### src/rtl/fetch_pc_ctrl_if.sv
// Fetch-side signal bundle between the PC sequencer and BPU / IM / pipeline control.
// master = PC sequencer, slave = surrounding fetch environment.
interface fetch_pc_ctrl_if #(
    parameter int EPOCH_W = 2
);
    logic [31:0]        bpu_pred_pc;
    logic               bpu_pred_taken;
    logic               exe_redirect;
    logic [31:0]        exe_redirect_pc;
    logic               dc_redirect;
    logic [31:0]        dc_redirect_pc;
    logic               stall;
    logic               im_ready;
    logic               rsp_valid;
    logic [31:0]        fetch_pc;
    logic               fetch_req;
    logic [EPOCH_W-1:0] fetch_epoch;
    logic               fetch_pred_taken;
    logic               flush_if;

    modport master (
        input  bpu_pred_pc, bpu_pred_taken,
        input  exe_redirect, exe_redirect_pc, dc_redirect, dc_redirect_pc,
        input  stall, im_ready, rsp_valid,
        output fetch_pc, fetch_req, fetch_epoch, fetch_pred_taken, flush_if
    );

    modport slave (
        output bpu_pred_pc, bpu_pred_taken,
        output exe_redirect, exe_redirect_pc, dc_redirect, dc_redirect_pc,
        output stall, im_ready, rsp_valid,
        input  fetch_pc, fetch_req, fetch_epoch, fetch_pred_taken, flush_if
    );
endinterface

### src/rtl/fetch_pc_ctrl.sv
// IF-stage PC sequencer: redirect/prediction select is combinational (0-cycle), fetch held on stall or when
// MAX_OUTSTANDING fetches are in flight. Define FETCH_PC_PERF_EN to build the redirect/HOLD perf counters.
module fetch_pc_ctrl #(
    parameter logic [31:0] RESET_PC        = 32'h2000,
    parameter int          EPOCH_W         = 2,
    parameter int          MAX_OUTSTANDING = 2
) (
    input  logic                  clk,
    input  logic                  rst,
    fetch_pc_ctrl_if.master       fif,
    output logic [31:0]           redirect_cnt,
    output logic [31:0]           stall_cnt
);

    typedef enum logic [1:0] {
        S_BOOT = 2'd0,
        S_RUN  = 2'd1,
        S_HOLD = 2'd2
    } state_e;

    localparam logic [2:0] MAX_O = 3'(MAX_OUTSTANDING);

    state_e             state_q, state_d;
    logic [31:0]        pc_q, pc_d;
    logic [EPOCH_W-1:0] epoch_q, epoch_d;
    logic [2:0]         outst_q, outst_d;
    logic               pred_taken_q, pred_taken_d;

    logic               redirect;
    logic [31:0]        redirect_pc;
    logic               full;
    logic               fire;
    logic               rsp_dec;
    logic [31:0]        fetch_pc;

    // EXE mispredict outranks the DC-stage redirect.
    assign redirect    = fif.exe_redirect || fif.dc_redirect;
    assign redirect_pc = fif.exe_redirect ? fif.exe_redirect_pc : fif.dc_redirect_pc;
    assign fetch_pc    = redirect ? redirect_pc : pc_q;
    assign full        = (outst_q >= MAX_O);
    assign fire        = fif.fetch_req && fif.im_ready;
    assign rsp_dec     = fif.rsp_valid && (outst_q != 3'd0);

    assign fif.fetch_pc         = fetch_pc;
    assign fif.fetch_req        = (state_q != S_BOOT) && !fif.stall && !full;
    assign fif.fetch_epoch      = epoch_d;
    assign fif.fetch_pred_taken = pred_taken_q;
    assign fif.flush_if         = redirect;

    always_ff @(posedge clk) begin
        if (rst) begin
            state_q <= S_BOOT;
        end else begin
            state_q <= state_d;
        end
    end

    always_comb begin
        state_d = state_q;
        unique case (state_q)
            S_BOOT:  state_d = S_RUN;
            S_RUN:   if (fif.stall || full) state_d = S_HOLD;
            S_HOLD:  if (!fif.stall && !full) state_d = S_RUN;
            default: state_d = S_BOOT;
        endcase
    end

    always_comb begin
        pc_d         = pc_q;
        pred_taken_d = pred_taken_q;
        outst_d      = outst_q;
        epoch_d      = epoch_q + EPOCH_W'(redirect);

        // A redirect that cannot issue this cycle is parked in pc_q until the stall clears.
        if (fire) begin
            pc_d         = fif.bpu_pred_taken ? fif.bpu_pred_pc : fetch_pc + 32'd4;
            pred_taken_d = fif.bpu_pred_taken;
        end else if (redirect) begin
            pc_d = redirect_pc;
        end

        // Stale returns after a redirect still free their slot; epochs let downstream drop them.
        if (fire && !rsp_dec) begin
            outst_d = outst_q + 3'd1;
        end else if (!fire && rsp_dec) begin
            outst_d = outst_q - 3'd1;
        end
    end

    always_ff @(posedge clk) begin
        if (rst) begin
            pc_q         <= RESET_PC;
            epoch_q      <= '0;
            outst_q      <= 3'd0;
            pred_taken_q <= 1'b0;
        end else begin
            pc_q         <= pc_d;
            epoch_q      <= epoch_d;
            outst_q      <= outst_d;
            pred_taken_q <= pred_taken_d;
        end
    end

`ifdef FETCH_PC_PERF_EN
    logic [31:0] redirect_cnt_q;
    logic [31:0] stall_cnt_q;

    always_ff @(posedge clk) begin
        if (rst) begin
            redirect_cnt_q <= 32'd0;
            stall_cnt_q    <= 32'd0;
        end else begin
            if (redirect) begin
                redirect_cnt_q <= redirect_cnt_q + 32'd1;
            end
            if (state_q == S_HOLD) begin
                stall_cnt_q <= stall_cnt_q + 32'd1;
            end
        end
    end

    assign redirect_cnt = redirect_cnt_q;
    assign stall_cnt    = stall_cnt_q;
`else
    assign redirect_cnt = 32'd0;
    assign stall_cnt    = 32'd0;
`endif

`ifndef SYNTHESIS
    a_outst_bound: assert property (@(posedge clk) disable iff (rst) outst_q <= MAX_O);
`endif

endmodule
### src/flat_wrapper.sv
// flat-port wrapper written by rule: the top's interface ports become plain ports
module fetch_pc_ctrl_flat 
#(
    parameter logic [31:0] RESET_PC        = 32'h2000,
    parameter int          EPOCH_W         = 2,
    parameter int          MAX_OUTSTANDING = 2
)
  (clk, rst, redirect_cnt, stall_cnt, fif_bpu_pred_pc, fif_bpu_pred_taken, fif_exe_redirect, fif_exe_redirect_pc, fif_dc_redirect, fif_dc_redirect_pc, fif_stall, fif_im_ready, fif_rsp_valid, fif_fetch_pc, fif_fetch_req, fif_fetch_epoch, fif_fetch_pred_taken, fif_flush_if);
  fetch_pc_ctrl_if #(.EPOCH_W(EPOCH_W)) fif_i ();
  input  logic clk;
  input  logic rst;
  output logic [31:0] redirect_cnt;
  output logic [31:0] stall_cnt;
  input wire logic [$bits(fif_i.bpu_pred_pc)-1:0] fif_bpu_pred_pc;
  input wire logic [$bits(fif_i.bpu_pred_taken)-1:0] fif_bpu_pred_taken;
  input wire logic [$bits(fif_i.exe_redirect)-1:0] fif_exe_redirect;
  input wire logic [$bits(fif_i.exe_redirect_pc)-1:0] fif_exe_redirect_pc;
  input wire logic [$bits(fif_i.dc_redirect)-1:0] fif_dc_redirect;
  input wire logic [$bits(fif_i.dc_redirect_pc)-1:0] fif_dc_redirect_pc;
  input wire logic [$bits(fif_i.stall)-1:0] fif_stall;
  input wire logic [$bits(fif_i.im_ready)-1:0] fif_im_ready;
  input wire logic [$bits(fif_i.rsp_valid)-1:0] fif_rsp_valid;
  output wire logic [$bits(fif_i.fetch_pc)-1:0] fif_fetch_pc;
  output wire logic [$bits(fif_i.fetch_req)-1:0] fif_fetch_req;
  output wire logic [$bits(fif_i.fetch_epoch)-1:0] fif_fetch_epoch;
  output wire logic [$bits(fif_i.fetch_pred_taken)-1:0] fif_fetch_pred_taken;
  output wire logic [$bits(fif_i.flush_if)-1:0] fif_flush_if;
  assign fif_i.bpu_pred_pc = fif_bpu_pred_pc;
  assign fif_i.bpu_pred_taken = fif_bpu_pred_taken;
  assign fif_i.exe_redirect = fif_exe_redirect;
  assign fif_i.exe_redirect_pc = fif_exe_redirect_pc;
  assign fif_i.dc_redirect = fif_dc_redirect;
  assign fif_i.dc_redirect_pc = fif_dc_redirect_pc;
  assign fif_i.stall = fif_stall;
  assign fif_i.im_ready = fif_im_ready;
  assign fif_i.rsp_valid = fif_rsp_valid;
  assign fif_fetch_pc = fif_i.fetch_pc;
  assign fif_fetch_req = fif_i.fetch_req;
  assign fif_fetch_epoch = fif_i.fetch_epoch;
  assign fif_fetch_pred_taken = fif_i.fetch_pred_taken;
  assign fif_flush_if = fif_i.flush_if;
  fetch_pc_ctrl #(.RESET_PC(RESET_PC), .EPOCH_W(EPOCH_W), .MAX_OUTSTANDING(MAX_OUTSTANDING)) u_core (.clk(clk), .rst(rst), .fif(fif_i), .redirect_cnt(redirect_cnt), .stall_cnt(stall_cnt));
endmodule
### config.mk
export PLATFORM = asap7
export DESIGN_NAME = fetch_pc_ctrl_flat
export DESIGN_NICKNAME = d
export VERILOG_FILES = /design/src/rtl/fetch_pc_ctrl_if.sv /design/src/rtl/fetch_pc_ctrl.sv /design/src/flat_wrapper.sv
export SDC_FILE = /design/constraint.sdc
export NUM_CORES = 1
export LEC_CHECK = 0
export BUFFER_PORTS_ARGS = -buffer_cell BUFx4_ASAP7_75t_R
export CAP_MARGIN = 0
export CORE_MARGIN = 2.5
export CORE_UTILIZATION = 35
export CORNER = WC
export DETAILED_ROUTE_END_ITERATION = 6
export HOLD_SLACK_MARGIN = 3.0
export PLACE_DENSITY = 0.74
export SLEW_MARGIN = 20
export SYNTH_ARGS = -nofsm -noshare
export SYNTH_HDL_FRONTEND = slang
export SYNTH_SLANG_ARGS = --single-unit
### constraint.sdc
# times in ps, capacitances in fF
create_clock -name clk -period 1149 [get_ports clk]
set_input_delay 172.35 -clock clk [delete_from_list [all_inputs] [get_ports clk]]
set_output_delay 172.35 -clock clk [all_outputs]
set_load 10 [all_outputs]
# After elaboration in Yosys (flattened, before gate mapping)
# Cells that the tools add are included.
[word_totals]
word_cells = 41
regBits = 40
[op_classes]
eq_ne = 4
n_addsub = 4
n_reduce_logical = 18
magnitude_cmp = 1
n_mux = 9
[ops]
columns = ["cell", "n"]
rows = [
  ["32-bit two-way mux", 4],
  ["32-bit by 3-bit adder with 32-bit output, second input constant", 1],
  ["1-bit logical AND", 7],
  ["3-bit two-way mux", 2],
  ["2-bit case mux with 3 select lines", 1],
  ["1-bit zero test", 4],
  ["2-bit two-way mux", 2],
  ["2-bit by 1-bit inequality test with 1-bit output, second input constant", 2],
  ["2-bit nonzero test", 2],
  ["3-bit by 1-bit adder with 3-bit output, second input constant", 1],
  ["3-bit by 2-bit greater-or-equal comparator with 1-bit output, second input constant", 1],
  ["3-bit nonzero test", 1],
  ["3-bit by 1-bit subtractor with 3-bit output, second input constant", 1],
  ["2-bit by 1-bit adder with 2-bit output", 1],
  ["2-bit by 1-bit equality test with 1-bit output, second input constant", 1],
  ["2-bit equality test, second input constant", 1],
  ["2-bit zero test", 1],
  ["1-bit logical OR", 2],
  ["2-bit AND reduction", 1],
]

# Depth between registers and ports, before layout
# Gate-level depths: netlist (run 1).
[depth]
ltp_word = 8
mapped_depth = 11
ltp_nobuf = 8

# Worst setup path after synthesis (run 1)
# No wires, ideal clock.
[synth_path]
kind = "input -> register"
from = "in fif_dc_redirect"
to = "reg u_core.pc_q[31]"
arrival_ps = 636.6
path_slack_ps = 483.0
n_path_buf = 4
stages = 11
t_required_ps = 1119.6
path_cell_list = "BUFx6f -> BUFx12f -> BUFx3 -> NOR2x1 -> OR3x1 -> OA21x2 -> BUFx2 -> AND3x1 -> AND4x1 -> AND5x1 -> AO221x2"
[synth_between]
elab_chain_len = 5
[synth_rtl]
columns = ["item", "line_no", "source"]
rows = [
  ["from (decl)", "flat_wrapper.sv:18", "input wire logic [$bits(fif_i.dc_redirect)-1:0] fif_dc_redirect;"],
  ["1-bit logical OR", "fetch_pc_ctrl.sv:37", "assign redirect = fif.exe_redirect || fif.dc_redirect;"],
  ["32-bit two-way mux", "-", ""],
  ["net fif_fetch_pc[24]", "flat_wrapper.sv:23", "output wire logic [$bits(fif_i.fetch_pc)-1:0] fif_fetch_pc;"],
  ["32-bit by 3-bit adder with 32-bit output", "fetch_pc_ctrl.sv:76", "pc_d = fif.bpu_pred_taken ? fif.bpu_pred_pc : fetch_pc + 32'd4;"],
  ["32-bit two-way mux", "fetch_pc_ctrl.sv:76", ""],
  ["32-bit two-way mux", "fetch_pc_ctrl.sv:75", "if (fire) begin"],
  ["to (signal assigned)", "fetch_pc_ctrl.sv:97", "pc_q <= pc_d;"],
  ["to (decl)", "fetch_pc_ctrl.sv:24", "logic [31:0] pc_q, pc_d;"],
]
# The timed path passes the listed nets, and every way through them passes these cells.
# A chain may end at the register's enable or synchronous reset.

# Final worst setup path (run 1)
[layout_path]
from = "in fif_exe_redirect"
to = "out fif_fetch_pc[19]"
[layout_between]
elab_chain_len = 2
word_cells_on_any_way = 3
[layout_rtl]
columns = ["item", "line_no", "source"]
rows = [
  ["from (decl)", "flat_wrapper.sv:16", "input wire logic [$bits(fif_i.exe_redirect)-1:0] fif_exe_redirect;"],
  ["32-bit two-way mux or 1-bit logical OR (tied branches)", "fetch_pc_ctrl.sv:38, fetch_pc_ctrl.sv:37", ""],
  ["32-bit two-way mux *", "-", ""],
  ["to (decl)", "flat_wrapper.sv:23", ""],
]
# Mark *: on every way between the ends. The rest lies on a longest branch, timed or not.

==> impl_results.md, run 1 <==
* Number of CTS-inserted buffers at 5
* Routed WL per cell at 2.531 um
* Worst slew margin at 31.42%
* Vias after detailed routing at 5556
* M2 WL at 646 um
* Vias/cell at 6.928
* WHS Path Cells at 1
* Initial DRC Count at 127
* Register area share after synthesis at 17.99%
* Fmax at 1.313 GHz
* Die Y at 18.61 um
* RSZ-0062 raised after global routing: false
* First-pass GRT wire length at 2920 um
* Worst flop-to-flop path endpoint: u_core.pc_q[24]
* Peak supply drop at 0.0004192 V
* GRT Resource Usage Total at 6.810%
* CTS tree: done
* Setup_tns at 0 ps
* Hold/Removal Path Class: flip-flop to flip-flop
* Pwr/cell area at 1661 mW/mm2
* CP arrival at 589 ps
* Fraction of layout cells with a size suffix above 1 at 44.46%
* Mapped Avg Cell Area at 0.1082 um2
* Worst setup EP type: output pin
* Synth top area share at 17.99%
* Number of warnings issued by yosys at 1
* Register-to-Register Path Depth at 7
* Required @ worst endpoint at 977 ps
* Max cap viols at 0
* Crit Path Category: input pin to output pin
* Hold endpoint: u_core.fif.fetch_pred_taken
* Fill count at 951
* Hold path start: u_core.fif.fetch_pred_taken
* Area grow syn2layout at 20.15%
* Initial core utilization at 36.15%
* Critical path's top delay family: buffers and inverters
* Clk_skew at 4.949 ps
* Postcts setup bufs at 0
* Critical R2R Launch: u_core.outst_q[1]
* Clock Path Buffers at 2
* # resized after CTS at 0
* Yosys cell types at 37
* Cells after synthesis at 599
* Final Instance Area at 77.89 um2
* Detail Placement HPWL at 1645 um
* Total Routed Length at 2030 um
* Tcrit/Tclk final at 66.30%
* Post-synthesis register bit count at 40
* Cell Count, Final, Fillers Out at 802
* Io pins at 205
* PortBufs at 140
* Die area at 346.3 um2
* First-pass detailed-route iteration total at 6
* Post-route ant nets at 0
* CP peak stage delay at 73 ps
* # DRC at 0
* Worst-path clk slew at 34 ps
* Area leader, netlist: DFFHQNx1
* Clk root buf: BUFx4
* Pin count of the biggest net entering global routing at 65
* Placed Cells at 788
* Post-synthesis instance area at 64.82 um2
* Die width at 18.61 um
* WP buf/inv at 6
* Outcome: finished, final reports clean
* Min Clock Period, post-route at 761.8 ps
* Leakage at 866.7 nW
* Vias in the first global route at 5119
* M3 wire len at 785 um
* CP max FO at 33
* Top cells by area, synth: DFFHQNx1, BUFx2, AND2x2
* Critical path launch point type: input pin
* Number of nets in the layout at 807
* CP max stage cell: BUFx2
* Max Slew Vio Count at 0
* Worst path cell trace: BUFx4 > BUFx2 > BUFx10 > BUFx10 > OR3x1 > NAND2x1 > INVx1 > BUFx4
* Clock sinks at 40
* # H-tree levels at 2
* Std cell rows at 49
* Ant diodes at 0
* Final Hold Vio Count at 0
* Overflow after GRT at 0
* Setup violators final at 0
* Reg2reg setup slack at 534 ps
* GP Congestion at 0.5475
* Core Region at 179.3 um2
* CTS hold repair buffers at 0
* Cell Area, Placed at 75.89 um2
* Clock latency on the worst-skew pair at 84 ps
* Worst-margin pin slew at 219.5 ps
* DR WL M4 at 359 um
-- worst register-to-register path: stages, from the launching register on --
cell      delay (ps)
DFFHQNx1         103
NAND2x1           40
AOI211x1          63
AND2x2           125
NAND2x1          114
OA21x2            72
OA211x2           55
OR3x1             42
-- how the worst max path moves through the flow --
| stage | slack [ps] | startpoint | cells past startpoint | end |
|---|---|---|---|---|
| 2_1_floorplan | 483 | fif_dc_redirect | 11 | u_core.pc_q[31] |
| 3_3_place_gp | 269 | fif_exe_redirect | 8 | u_core.pc_q[31] |
| 3_5_place_dp | 259 | fif_exe_redirect | 8 | u_core.pc_q[19] |
| 4_1_cts | 355 | fif_exe_redirect | 8 | u_core.pc_q[19] |
| 5_1_grt | 378 | fif_exe_redirect | 8 | fif_fetch_pc[19] |
| 6_report | 387 | fif_exe_redirect | 8 | fif_fetch_pc[19] |
-- metrics by stage --
stage / hold WS, ps / worst slack [ps] / util, % / power, W
floorplan: 82.75 / 483.0 / - / 0.00009865
global placement: 85.60 / 269.2 / 42.32 / 0.0001097
detailed placement: 87.15 / 258.8 / 42.32 / 0.0001098
CTS: 87.31 / 355.3 / 42.75 / 0.0001292
global route: 93.68 / 378.4 / 43.43 / 0.0001339
finish: 86.74 / 387.2 / 43.43 / 0.0001294
-- routing by layer --
| metal | global-route usage [%] | up-vias | share of wire (%) |
|---|---|---|---|
| M1 | - | 2156 | - |
| M2 | 13.16 | 2788 | 32 |
| M3 | 11.08 | 470 | 39 |
| M4 | 5.256 | 136 | 18 |
| M5 | 4.586 | 4 | 11 |
| M6 | 0 | 2 | 0 |
| M7 | 0 | - | 0.25 |
-- where the power goes --
group	leakage, nW	internal (W)	total [W]	switching, W
registers	115	0.0000362	0.0000379	0.00000159
clock network	12.0	0.00000871	0.0000198	0.0000111
logic	739	0.0000279	0.0000716	0.0000430
total	867	0.0000728	0.000129	0.0000557
-- cells in the mapped netlist --
library cell  instances
INVx1                40
AOI211x1              6
BUFx2               101
BUFx6f                2
AO221x2               1
AO221x1               6
OA31x2                8
BUFx4f                1
NAND3x1               3
AND5x1                8
AND3x1               15
OA211x2              11
OA22x2                2
BUFx12f               2
OA21x2               37
AO22x1                9
NOR2x1               35
AO31x2                1
TIELOx1               1
AO21x1               14
OR4x1                13
OR2x2                12
NOR3x1               16
AND4x1               28
NOR2x2                3
AND2x2               76
OR3x1                35
BUFx3                 8
XNOR2x2               2
AOI21x1               9
XOR2x2                2
NAND2x1              33
DFFHQNx1             40
MAJx2                 1
OR5x1                 1
AO32x1               10
OAI21x1               7
-- placed cells by master (no fill, tap or decap), types with 16 or more instances in the layout --
cell,n
AND4x1,28
OR3x1,35
INVx1,39
NOR2x1,35
NOR3x1,16
BUFx4,145
AND2x2,76
OA21x2,37
TIELOx1,64
DFFHQNx1,40
NAND2x1,33
-- cell families (layout without fill, tap and decap cells) --
family                   after synthesis  count (layout)  synth area share (%)
AO/OA/AOI/OAI                        121             121                 22.92
XOR/XNOR                               4               4                0.9897
adder cells (fa/ha/maj)                1               1                0.2024
buffers and inverters                154             196                 16.58
flip-flops                            40              40                 17.99
other                                  1              64               0.06748
AND/OR/NAND/NOR                      278             278                 41.25
-- registers in the layout, indices dropped and copies added (netlist names) --
signal                       flops
u_core.epoch_q                   2
u_core.fif.fetch_pred_taken      1
u_core.outst_q                   3
u_core.pc_q                     32
u_core.state_q                   2
-- layout make-up --
cell class                 instances  area (um2)  share of cell area, %
inverter                          40       1.764                  2.265
sequential                        40       11.66                  14.98
timing repair buffer             148       15.66                  20.10
tie                               64       2.799                  3.594
multi-input combinational        404       42.37                  54.40
tap                               98       2.858                  3.669
clock buffer                       8      0.7727                 0.9921
Power figures use the tool's default switching activity.
==> run 2: changes to the inputs <==
- PLACE_DENSITY: 0.74 -> 0.76
- clock period: 1149 -> 640 ps (I/O delays scaled with it)
==> run 2 against run 1 <==
  * First-iteration DRC count rose by 11%
  * Die area did not move
  * Via count rose by 0.36%
  * Sequential share of layout area fell by 0.25 points
  * Combinational power rose by 80%
  * Flip-flop and latch count did not move
  * Highest routed layer is now M6
==> impl_results.md, run 2 (synthesized netlist as in run 1, its figures left out) <==
* Outcome: finished, final reports clean
* Required @ worst endpoint at 544 ps
* CP max FO at 26
* Pin count of the biggest net entering global routing at 27
* Max Slew Vio Count at 0
* Die width at 18.61 um
* Placed Cells at 811
* CP startpoint: fif_exe_redirect
* Vias in the first global route at 5376
* Tcrit/Tclk final at 88.59%
* Initial DRC Count at 141
* Overflow after GRT at 0
* First-pass detailed-route iteration total at 4
* Pwr/cell area at 3079 mW/mm2
* Clock sinks at 40
* Most frequent cells in the layout: BUFx4, AND2x2, TIELOx1
* Fraction of layout cells with a size suffix above 1 at 45.77%
* Place WS at 13.12 ps
* Final worst slack at 73.05 ps
* CP arrival at 471 ps
* Leakage at 894.2 nW
* Final Util at 44.17%
* Vias/cell at 6.808
* # resized after CTS at 0
* WHS Path Cells at 2
* RSZ-0062 raised after global routing: false
* Crit Path Category: input pin to output pin
* # DRC at 0
* Cell Count, Final, Fillers Out at 819
* CTS hold repair buffers at 0
* First-pass GRT wire length at 2926 um
* Initial core utilization at 36.15%
* Number of CTS-inserted buffers at 5
* CTS tree: done
* Fmax at 1.764 GHz
* Number of nets in the layout at 824
* Clock latency on the worst-skew pair at 84 ps
* Largest register FFs at 32
* Area grow syn2layout at 22.18%
* Worst setup EP type: output pin
* Clk_skew at 5.190 ps
* Io pins at 205
* Detail Placement HPWL at 1706 um
* Ant diodes at 0
* Hold path start: rst
* Clk root buf: BUFx4
* Critical path launch point type: input pin
* Max cap viols at 0
* Core Region at 179.3 um2
* Die Y at 18.61 um
* Setup violators final at 0
* Min Clock Period, post-route at 566.9 ps
* Critical R2R Launch: u_core.outst_q[1]
* # H-tree levels at 2
* Most common library cell in the layout ignoring fill and taps: BUFx4
* Std cell rows at 49
* Postcts setup bufs at 0
* Clock Path Buffers at 2
* Fill count at 1010
* PortBufs at 140
* Setup_tns at 0 ps
* Register-to-Register Path Depth at 7
* Total Routed Length at 2014 um
* Peak supply drop at 0.001020 V
* GP Congestion at 0.5519
* Largest registers: u_core.pc_q: 32 flops, u_core.outst_q: 3 flops
* Worst-path clk slew at 35 ps
* Final Hold Vio Count at 0
* Vias after detailed routing at 5576
* Die area at 346.3 um2
* GRT Resource Usage Total at 6.767%
* Worst slew margin at 29.53%
* Post-route ant nets at 0
* Top reg by flops: u_core.pc_q
* Routed WL per cell at 2.459 um
* Hold/Removal Path Class: input pin to flip-flop
* Worst-margin pin slew at 225.5 ps
[run 2: cell count changes in the layout (fill, tap and decap cells not counted), sizes merged]
cell  delta
BUF     +17
[run 2: worst paths after layout]
kind                                                     to  slack, ps
worst max-delay path                       fif_fetch_pc[24]         73
worst min register to register  u_core.fif.fetch_pred_taken         86
worst min-delay path                      u_core.outst_q[1]         42
worst max register to register              u_core.pc_q[14]        117
[run 2: cell type report]
type / count / area, um2 / area share, %
inverter: 40 / 1.764 / 2.228
clock buffer: 8 / 1.137 / 1.436
timing repair buffer: 165 / 16.61 / 20.97
tie: 64 / 2.799 / 3.535
sequential: 40 / 11.66 / 14.73
multi-input combinational: 404 / 42.37 / 53.50
tap: 98 / 2.858 / 3.608
[run 2: power breakdown]
part | leakage, nW | internal, W | switching (W)
registers | 115 | 0.0000650 | 0.00000286
logic | 758 | 0.0000504 | 0.0000774
clock network | 21.0 | 0.0000267 | 0.0000206
[run 2: per-layer routing]
| metal | global-route usage, % | wire length [um] |
|---|---|---|
| M2 | 12.63 | 643 |
| M3 | 11.60 | 804 |
| M4 | 5.109 | 339 |
| M5 | 4.412 | 225 |
| M6 | 0 | 1 |
| M7 | 0 | 0 |
[run 2: stage by stage]
| step | cell area [um2] | total power, W | hold slack [ps] |
|---|---|---|---|
| global placement | 78.06 | 0.0001981 | 86.08 |
| finish | 79.20 | 0.0002438 | 42.09 |
| detailed placement | 78.06 | 0.0001984 | 86.72 |
| CTS | 79.20 | 0.0002444 | 40.09 |
| floorplan | 67.58 | 0.0001765 | 82.75 |
| global route | 79.20 | 0.0002514 | 39.60 |
[run 2: worst max-delay path, cell delays in order]
cell    delay, ps
BUFx4          36
BUFx6f         45
BUFx6f         50
BUFx2          51
OR3x1          47
OA21x2         30
BUFx2          44
BUFx4          62
